### src/rtl/key_press_counter_leds.sv
// Debounced push-button press counter driving LEDG, with press strobe and long-press flag.
// Optional KEY_HOLD_AUTOREPEAT_EN: auto-repeat presses while the key is held.
module key_press_counter_leds #(
   parameter int DEBOUNCE_CYCLES = 1_000_000,
   parameter int HOLD_CYCLES     = 50_000_000,
   parameter int REPEAT_CYCLES   = 10_000_000
) (
   input  logic       EXTCLK,
   input  logic       RST_N,
   input  logic       KEY_IN,
   output logic [7:0] LEDG,
   output logic       press_pulse,
   output logic       hold_flag
);

   localparam int HMAX = (HOLD_CYCLES > REPEAT_CYCLES) ? HOLD_CYCLES : REPEAT_CYCLES;
   localparam int DW   = $clog2(DEBOUNCE_CYCLES);
   localparam int HW   = (HMAX > 1) ? $clog2(HMAX) : 1;

   localparam logic [DW-1:0] DB_LAST   = DW'(DEBOUNCE_CYCLES - 1);
   localparam logic [HW-1:0] HOLD_LAST = HW'(HOLD_CYCLES - 1);
`ifdef KEY_HOLD_AUTOREPEAT_EN
   localparam logic [HW-1:0] REP_LAST  = HW'(REPEAT_CYCLES - 1);
`endif

   typedef enum logic [1:0] {
      RELEASED,
      PRESS_DB,
      PRESSED,
      RELEASE_DB
   } state_t;

   state_t        state_q;
   logic          sync1_q;
   logic          sync_q;
   logic [DW-1:0] db_cnt_q;
   logic [HW-1:0] hold_cnt_q;
   logic [7:0]    count_q;
   logic          pulse_q;
   logic          hold_q;

   assign LEDG        = count_q;
   assign press_pulse = pulse_q;
   assign hold_flag   = hold_q;

   always_ff @(posedge EXTCLK or negedge RST_N) begin
      if (!RST_N) begin
         state_q    <= RELEASED;
         sync1_q    <= 1'b1;
         sync_q     <= 1'b1;
         db_cnt_q   <= '0;
         hold_cnt_q <= '0;
         count_q    <= '0;
         pulse_q    <= 1'b0;
         hold_q     <= 1'b0;
      end else begin
         sync1_q <= KEY_IN;
         sync_q  <= sync1_q;
         pulse_q <= 1'b0;
         unique case (state_q)
            RELEASED: begin
               if (!sync_q) begin
                  state_q  <= PRESS_DB;
                  db_cnt_q <= '0;
               end
            end
            PRESS_DB: begin
               if (sync_q) begin
                  state_q <= RELEASED;
               end else if (db_cnt_q == DB_LAST) begin
                  state_q    <= PRESSED;
                  pulse_q    <= 1'b1;
                  count_q    <= count_q + 8'd1;
                  hold_cnt_q <= '0;
               end else begin
                  db_cnt_q <= db_cnt_q + 1'b1;
               end
            end
            PRESSED: begin
               if (sync_q) begin
                  state_q  <= RELEASE_DB;
                  db_cnt_q <= '0;
               end else if (!hold_q) begin
                  if (hold_cnt_q == HOLD_LAST) begin
                     hold_q <= 1'b1;
`ifdef KEY_HOLD_AUTOREPEAT_EN
                     // counter is reused as the repeat timer once held
                     hold_cnt_q <= '0;
`endif
                  end else begin
                     hold_cnt_q <= hold_cnt_q + 1'b1;
                  end
               end else begin
`ifdef KEY_HOLD_AUTOREPEAT_EN
                  if (hold_cnt_q == REP_LAST) begin
                     pulse_q    <= 1'b1;
                     count_q    <= count_q + 8'd1;
                     hold_cnt_q <= '0;
                  end else begin
                     hold_cnt_q <= hold_cnt_q + 1'b1;
                  end
`endif
               end
            end
            RELEASE_DB: begin
               if (!sync_q) begin
                  state_q <= PRESSED;
               end else if (db_cnt_q == DB_LAST) begin
                  state_q    <= RELEASED;
                  hold_q     <= 1'b0;
                  hold_cnt_q <= '0;
               end else begin
                  db_cnt_q <= db_cnt_q + 1'b1;
               end
            end
            default: state_q <= RELEASED;
         endcase
      end
   end

endmodule

### config.mk
export PLATFORM = ihp-sg13g2
export DESIGN_NAME = key_press_counter_leds
export DESIGN_NICKNAME = d
export VERILOG_FILES = /design/src/rtl/key_press_counter_leds.sv
export SDC_FILE = /design/constraint.sdc
export NUM_CORES = 1
export LEC_CHECK = 0
export BUFFER_PORTS_ARGS = -buffer_cell sg13g2_buf_1
export CORE_AREA = 20 20 129 132
export DETAILED_ROUTE_END_ITERATION = 16
export DIE_AREA = 0 0 149 152
export PLACE_DENSITY = 0.76
export SYNTH_ARGS = -nofsm -noshare
export SYNTH_HDL_FRONTEND = slang
export SYNTH_SLANG_ARGS = --single-unit
### constraint.sdc
create_clock -name EXTCLK -period 1.79 [get_ports EXTCLK]
set_input_delay 0.2685 -clock EXTCLK [delete_from_list [all_inputs] [get_ports EXTCLK]]
set_output_delay 0.2685 -clock EXTCLK [all_outputs]
set_load 0.005 [all_outputs]
==> flow_summary.json, run 1 <==
{
  "status": "finished, violations left",
  "cts.clk_slew.worst_paths_ns": 0.03,
  "end_kind": "flip-flop",
  "cp_top_family": "simple AND/OR/NAND/NOR gates",
  "grt_max_degree": 17,
  "crit_start": "hold_cnt_q[2]",
  "ys_ff_latch": 60,
  "grt_pass1_wl_mm": 14.9,
  "cp.depth": 6,
  "setup_viol": 0,
  "vdd_drop_max_uv": 5830,
  "grt_pass1_vias": 2583,
  "dp_hpwl_mm": 6.65,
  "htreeDepth": 4,
  "postCtsSetupBuffers": 0,
  "io_buffers": 12,
  "leakage_uw": 0.347,
  "wirelength_mm": 8.85,
  "yosysWarnings": 1,
  "syn_area_sq_um": 5800,
  "cts_resized": 0,
  "hold_path_class": "primary input to flip-flop",
  "cp_max_fo": 6,
  "start_util_pct": 50.5,
  "hold_buffers": 0,
  "final_nets": 395,
  "detail-route-antenna-nets": 0,
  "fin_crit_sh_pct": 87.9,
  "cp_num_buf_inv": 0,
  "tightest_slew_ns": 0.325,
  "via_count": 2526,
  "regToRegEndpoint": "hold_cnt_q[3]",
  "dr.first_iter.drc_count": 126,
  "routabilityCongestion": 0.486,
  "worstSetupPathType": "flip-flop to flip-flop",
  "violations": "fanout limit",
  "cts_tree": "built",
  "avgSynthCellArea_sq_um": 16.9,
  "die-area_sq_um": 22600,
  "power_density_nw_per_um2": 461,
  "finalHoldViolations": 0,
  "drv_fanout": 1,
  "arrival_ns": 1.78,
  "diodes": 0,
  "cp_data_required_time_ns": 1.99,
  "cts-buffers-inserted": 17,
  "fin_skew_ns": 0.00528,
  "drt_drc_violations_left": 0,
  "start_kind": "flip-flop",
  "final_cell_mix": "60 x dfrbpq_1, 42 x buf_1, 41 x nor2_1, 29 x nand3_1, 26 x nand2_1",
  "tns_ns": 0,
  "wire_per_inst_um": 22.5,
  "cap_violations": 0,
  "area_growth_pct": 10.5,
  "slew_violations": 0,
  "rrSetupSlack_ns": 0.22,
  "synthCells": 343,
  "clock_latency_ns": 0.33,
  "grt_setup_unrepaired": "false",
  "yosys.area.top_type": "dfrbpq_1",
  "firstDrtPassIters": 4,
  "dieHeight_um": 152,
  "via_per_inst": 6.41,
  "endpoint": "hold_cnt_q[3]",
  "n_fill_cell": 618,
  "track_usage_pct": 5.74,
  "crit_chain": "nand4_1 > nor4_1 > nand2_1 > a221oi_1 > or4_1 > nand3_1",
  "synthDistinctLibCells": 30,
  "max_clock_freq_mhz": 635,
  "fp.coreArea_sq_um": 11500,
  "cts-root-buf": "buf_4",
  "power.total_uw": 2960,
  "synth_area_leaders": "dfrbpq_1 51%, xnor2_1 5.3%, nor2_1 5.1%",
  "slew_headroom_pct": 87.0,
  "r2r_cells": 6,
  "fp.dieW_um": 149,
  "layout_commonest_cell": "dfrbpq_1",
  "instances_no_fill": 394,
  "r2r_start": "hold_cnt_q[2]",
  "antenna_found_initial": 0,
  "yosysTopAreaCellShare_pct": 50.7,
  "fp-row-count": 28,
  "seq_area_frac_synth_pct": 50.7,
  "cts_buffer_depth": 2,
  "drive_gt1_share_pct": 5.33,
  "max_stage_delay_ns": 0.31,
  "synth_nets": 346,
  "min_period_ns": 1.57,
  "dpl.cell_count": 373,
  "tapcell.inserted": 0,
  "clock-sinks": 60,
  "overflow": 0,
  "io_pins": 13,
  "cp_slowest_cell": "nor4_1"
}
[worst reg2reg max path: cells and delay by family, from the launching register on]
kind               cells  stage delay (ns)
DFF                    1             0.24
and+or+nand+nor        5             0.92
AOI/OAI and AO/OA      1             0.29
[stage by stage]
step,hold WS (ns),instance area [sq um],worst slack (ns),utilization [%]
after floorplan,0.184,5800,0.407,-
after global placement,0.184,6000,0.333,52.2
after detailed placement,0.186,6000,0.250,52.2
after CTS,0.0336,6410,0.239,55.8
after global routing,0.0210,6410,0.0440,55.8
final,0.0510,6410,0.216,55.8
[worst min path at each step]
stage,from,to,slack [ns],depth (start not counted)
after floorplan,sync1_q,sync_q,0.18,0
after global placement,sync1_q,sync_q,0.18,0
after detailed placement,sync1_q,sync_q,0.19,0
after CTS,KEY_IN,sync1_q,0.03,2
after global routing,KEY_IN,sync1_q,0.02,2
final,KEY_IN,sync1_q,0.05,2
[flip-flops by register name, indices dropped and copies added (netlist names)]
| signal | count |
|---|---|
| state_q | 2 |
| db_cnt_q | 20 |
| LEDG | 8 |
| sync_q | 1 |
| hold_flag | 1 |
| press_pulse | 1 |
| sync1_q | 1 |
| hold_cnt_q | 26 |
[metal layers]
metal   wire length [um]  track usage, %
Metal2              4850            14.3
Metal3              3780            9.13
Metal4               222               0
Metal5                 0               0
[power breakdown]
part | switching, uW | internal (uW)
logic | 38.5 | 22.3
registers | 13.7 | 1840
clock network | 368 | 678
[synthesized netlist by cell type]
master / n
nand3b_1: 3
or2_1: 1
or3_1: 1
buf_2: 3
nand3_1: 29
xor2_1: 20
and4_1: 10
nand2b_1: 6
nor2b_1: 3
a21o_1: 6
nor3_1: 11
a221oi_1: 1
and2_1: 6
buf_1: 7
nand4_1: 18
a21oi_1: 4
nor2_2: 1
o21ai_1: 9
mux2_1: 4
nand2_1: 26
nor4_2: 3
or4_1: 4
nor4_1: 13
buf_4: 2
xnor2_1: 21
and3_1: 2
a22oi_1: 7
inv_1: 21
nor2_1: 41
dfrbpq_1: 60
[logic make-up (layout without fill, tap and decap cells)]
kind of cell,Yosys count,in the layout,synth area share [%]
DFF,60,60,50.7
buffers and inverters,33,84,3.82
muxes,4,4,1.25
xor gates and xnor gates,41,41,10.3
and+or+nand+nor,178,178,29.1
AOI/OAI and AO/OA,27,27,4.91
[cell type report]
cell class | instances | area, sq um | area share (%)
sequential | 60 | 2940 | 45.8
timing repair buffer | 42 | 305 | 4.75
inverter | 21 | 114 | 1.78
clock inverter | 4 | 21.8 | 0.340
multi-input combinational | 250 | 2640 | 41.2
clock buffer | 17 | 392 | 6.11
No activity file was read; power rests on OpenSTA's default activity.
==> run 2: changes to the inputs <==
- CORE_AREA: 20 20 129 132 -> 20 20 119 122
- DIE_AREA: 0 0 149 152 -> 0 0 139 142
- PLACE_DENSITY: 0.76 -> 0.88
==> run 2 against run 1 <==
Compared with the run above:
- the run still ends with fanout limit unresolved
- via count rose by 3.3%
- first-iteration DRC count up 39%
- core utilization rose by 10 points
- die area down 13%
==> flow_summary.json, run 2 (synthesis gave the netlist of run 1 again) <==
{
  "status": "finished, violations left",
  "violations": "fanout limit",
  "grt_max_degree": 17,
  "via_count": 2610,
  "power.share.sequential_pct": 62.3,
  "die-area_sq_um": 19700,
  "tns_ns": 0,
  "worstSetupPathType": "flip-flop to flip-flop",
  "vdd_drop_max_uv": 6570,
  "start_util_pct": 60.0,
  "cp_top_family": "simple AND/OR/NAND/NOR gates",
  "combPwrFrac_pct": 2.0,
  "cap_violations": 0,
  "use_metal4_pct": 0.315,
  "cp_max_fo": 8,
  "clkPwrFrac_pct": 35.7,
  "fp-row-count": 26,
  "postCtsSetupBuffers": 0,
  "io_buffers": 12,
  "cts-buffers-inserted": 17,
  "dr.first_iter.drc_count": 175,
  "cts_tree": "built",
  "multi_input_area_sq_um": 2640,
  "slew_violations": 0,
  "routabilityCongestion": 0.484,
  "fp.dieW_um": 139,
  "largest_reg_flops": 26,
  "fp.coreArea_sq_um": 9670,
  "final_nets": 393,
  "tapcell.inserted": 0,
  "setup_viol": 0,
  "fin_crit_sh_pct": 89.6,
  "layout_commonest_cell": "dfrbpq_1",
  "tightest_slew_ns": 0.332,
  "finalHoldViolations": 0,
  "final_core_utilization_pct": 66.2,
  "leakage_uw": 0.241,
  "io_pins": 13,
  "area_growth_pct": 10.3,
  "cp_slowest_cell": "nor4_1",
  "hold_buffers": 0,
  "holdWs_ns": 0.0354,
  "register_area_sq_um": 2940,
  "crit_chain": "nand4_1 > nor4_1 > a21oi_1 > buf_1 > and4_1 > nor3_1 > a21o_1",
  "hold_path_class": "primary input to flip-flop",
  "p_sw_uw": 435,
  "globalRoutemetal2Util_pct": 17.8,
  "power_density_nw_per_um2": 465,
  "track_usage_pct": 6.74,
  "cp_data_required_time_ns": 2.00,
  "final_cell_mix": "60 x dfrbpq_1, 41 x nor2_1, 40 x buf_1, 29 x nand3_1, 26 x nand2_1",
  "use_metal3_pct": 10.0,
  "min_period_ns": 1.60,
  "clock_latency_ns": 0.34,
  "clock-sinks": 60,
  "cts-root-buf": "buf_4",
  "cts.clk_slew.worst_paths_ns": 0.03,
  "cp_num_buf_inv": 1,
  "max_clock_freq_mhz": 624,
  "wirelength_mm": 9.14,
  "grt_pass1_wl_mm": 15.0,
  "slew_headroom_pct": 86.8,
  "diodes": 0,
  "dieHeight_um": 142,
  "grt_pass1_vias": 2504,
  "busiest_layer": "Metal2",
  "top_register": "hold_cnt_q",
  "n_fill_cell": 443,
  "drv_fanout": 1,
  "fin_skew_ns": 0.0118,
  "start_kind": "flip-flop",
  "swShare_pct": 14.6,
  "firstDrtPassIters": 4,
  "antenna_found_initial": 0,
  "htreeDepth": 4,
  "drt_drc_violations_left": 0,
  "overflow": 0,
  "end_kind": "flip-flop",
  "via_per_inst": 6.66,
  "power.internal_uw": 2540,
  "cts_buffer_depth": 2,
  "grt_setup_unrepaired": "false",
  "drive_gt1_share_pct": 5.36,
  "cts_resized": 0,
  "arrival_ns": 1.81,
  "wire_per_inst_um": 23.3,
  "detail-route-antenna-nets": 0,
  "max_stage_delay_ns": 0.30,
  "dp_hpwl_mm": 6.61
}
[run 2: changes by cell type in the layout (fill, tap and decap cells not counted)]
cell	previous run	this run
buf_1	42	40
[run 2: metrics by stage]
stage	power, uW	instance area [sq um]	instances	setup WS, ns
finish	2970	6400	392	0.186
detailed placement	1930	5980	371	0.224
floorplan	1900	5800	343	0.407
global route	3040	6400	392	0.0599
CTS	2980	6400	392	0.197
global placement	1930	5980	371	0.306
[run 2: layout make-up]
type / instances / share of cell area, %
Clock buffer: 17 / 6.13
Inverter: 21 / 1.79
Sequential cell: 60 / 45.9
Clock inverter: 4 / 0.340
Multi-Input combinational cell: 250 / 41.3
Timing Repair Buffer: 40 / 4.54
[run 2: per-layer routing]
| metal | wire length (um) | part of all wire [%] | vias up |
|---|---|---|---|
| Metal1 | - | - | 1354 |
| Metal2 | 4800 | 53 | 1179 |
| Metal3 | 3850 | 42 | 77 |
| Metal4 | 488 | 5.3 | 0 |
| Metal5 | 0 | 0 | - |
[run 2: final timing paths]
| path | start | cells after the start | endpoint | slack, ns |
|---|---|---|---|---|
| worst max-delay path | hold_cnt_q[2] | 7 | hold_cnt_q[21] | 0.19 |
| worst min-delay path | KEY_IN | 2 | sync1_q | 0.04 |
| worst max register to register | hold_cnt_q[2] | 7 | hold_cnt_q[21] | 0.19 |
| worst min register to register | sync1_q | 0 | sync_q | 0.20 |
| max in group asynchronous | RST_N | 3 | hold_cnt_q[12] | 1.08 |
| min in group asynchronous | RST_N | 2 | db_cnt_q[4] | 0.40 |
[run 2: power by group through the flow]
stage | Sequential, uW | Combinational [uW] | Clock [uW]
after floorplan | 1870 | 31.1 | 0
final | 1850 | 60.6 | 1060
after global placement | 1870 | 58.5 | 0
after global routing | 1850 | 66.8 | 1120
after CTS | 1850 | 61.0 | 1070
after detailed placement | 1870 | 59.9 | 0
==> run 3: changes to the inputs <==
- PLACE_DENSITY: 0.88 -> unset
- PLACE_DENSITY_LB_ADDON: unset -> 0.15
==> run 3 against run 2 <==
Compared with the run above:
- die area stayed put
- first-iteration DRC count is 9.1% lower
- clock-buffer cell count stayed put
- core utilization is 0.094 points higher
- clock power hardly changed
- the flow still finishes with violations (fanout limit)
- sequential share of layout area is 0.065 points lower
==> flow_summary.json, run 3 (synthesis gave the netlist of run 1 again) <==
{
  "r2r_start": "db_cnt_q[0]",
  "antenna_found_initial": 0,
  "slew_violations": 0,
  "endpoint": "LEDG[7]",
  "die-area_sq_um": 19700,
  "rrSetupSlack_ns": 0.21,
  "fp.coreArea_sq_um": 9670,
  "clock_latency_ns": 0.33,
  "start_kind": "flip-flop",
  "dp_hpwl_mm": 6.63,
  "drt_drc_violations_left": 0,
  "hold_buffers": 0,
  "detail-route-antenna-nets": 0,
  "dr.first_iter.drc_count": 159,
  "layout_commonest_cell": "dfrbpq_1",
  "cts_resized": 0,
  "r2r_cells": 6,
  "io_buffers": 12,
  "io_pins": 13,
  "largest_reg_flops": 26,
  "vdd_drop_max_uv": 4510,
  "track_usage_pct": 6.53,
  "diodes": 0,
  "drv_fanout": 1,
  "violations": "fanout limit",
  "tns_ns": 0,
  "leakage_uw": 0.240,
  "postCtsSetupBuffers": 0,
  "regToRegEndpoint": "LEDG[7]",
  "grt_pass1_vias": 2485,
  "cts_buffer_depth": 2,
  "hold_path_class": "primary input to flip-flop",
  "crit_start": "db_cnt_q[0]",
  "drive_gt1_share_pct": 5.60,
  "slew_headroom_pct": 86.5,
  "top_register": "hold_cnt_q",
  "cts-buffers-inserted": 17,
  "fp-row-count": 26,
  "arrival_ns": 1.79,
  "tapcell.inserted": 0,
  "place_ws_ns": 0.188,
  "start_util_pct": 60.0,
  "power_density_nw_per_um2": 462,
  "via_per_inst": 6.43,
  "clock-sinks": 60,
  "min_period_ns": 1.58,
  "wirelength_mm": 8.81,
  "cap_violations": 0,
  "final_nets": 394,
  "setup_viol": 0,
  "cp_data_required_time_ns": 2.00,
  "setup_ws_ns": 0.212,
  "htreeDepth": 4,
  "grt_max_degree": 17,
  "final_cell_mix": "60 x dfrbpq_1, 41 x nor2_1, 40 x buf_1, 29 x nand3_1, 26 x nand2_1",
  "routabilityCongestion": 0.468,
  "area_growth_pct": 10.4,
  "fin_crit_sh_pct": 88.2,
  "dieHeight_um": 142,
  "grt_setup_unrepaired": "false",
  "cp_max_fo": 6,
  "end_kind": "flip-flop",
  "firstDrtPassIters": 4,
  "wire_per_inst_um": 22.4,
  "cts-root-buf": "buf_4",
  "grt_pass1_wl_mm": 14.6,
  "tightest_slew_ns": 0.337,
  "finalHoldViolations": 0,
  "max_clock_freq_mhz": 634,
  "fin_skew_ns": 0.00898,
  "fp.dieW_um": 139,
  "worstSetupPathType": "flip-flop to flip-flop",
  "cts_tree": "built",
  "cts.clk_slew.worst_paths_ns": 0.03,
  "via_count": 2527,
  "status": "finished, violations left",
  "overflow": 0
}
[run 3: area by class of cell]
type	instances	area, sq um
clock inverter	4	21.8
clock buffer	17	392
inverter	21	114
fill	444	3260
sequential	60	2940
multi-input combinational	250	2640
timing repair buffer	41	299
[run 3: routing by layer]
layer   global-route usage, %  routed length (um)  up-vias  part of all wire [%]
Metal1                      -                   -     1349                     -
Metal4                      0                 280        0                   3.2
Metal2                   18.6                5130     1124                    58
Metal5                      0                   0        -                     0
Metal3                   8.89                3400       54                    39
[run 3: power breakdown]
part | internal [uW] | switching (uW) | total (uW)
Clock | 678 | 365 | 1040
Sequential | 1840 | 14.3 | 1850
Combinational | 22.3 | 39.2 | 61.5
[run 3: through the flow]
stage	cell area (sq um)	hold slack, ns	instances	power, uW	util (%)
2_1_floorplan	5800	0.184	343	1900	-
3_3_place_gp	5990	0.184	372	1930	62.0
3_5_place_dp	5990	0.187	372	1930	62.0
4_1_cts	6410	0.0279	393	2980	66.2
5_1_grt	6410	0.0172	393	3040	66.2
6_report	6410	0.0399	393	2960	66.2
[run 3: worst max-delay path, stage by stage (launching register included)]
cell and delay (ns):
dfrbpq_1 0.23, nand4_1 0.22, nor4_2 0.21, nand3_1 0.21, nor4_2 0.28, nand4_1 0.19
xnor2_1 0.11
[run 3: worst min path at each step]
| stage | from | endpoint | slack, ns | cells past startpoint |
|---|---|---|---|---|
| finish | KEY_IN | sync1_q | 0.04 | 2 |
| detailed placement | sync1_q | sync_q | 0.19 | 0 |
| floorplan | sync1_q | sync_q | 0.18 | 0 |
| global placement | sync1_q | sync_q | 0.18 | 0 |
| global route | KEY_IN | sync1_q | 0.02 | 2 |
| CTS | KEY_IN | sync1_q | 0.03 | 2 |
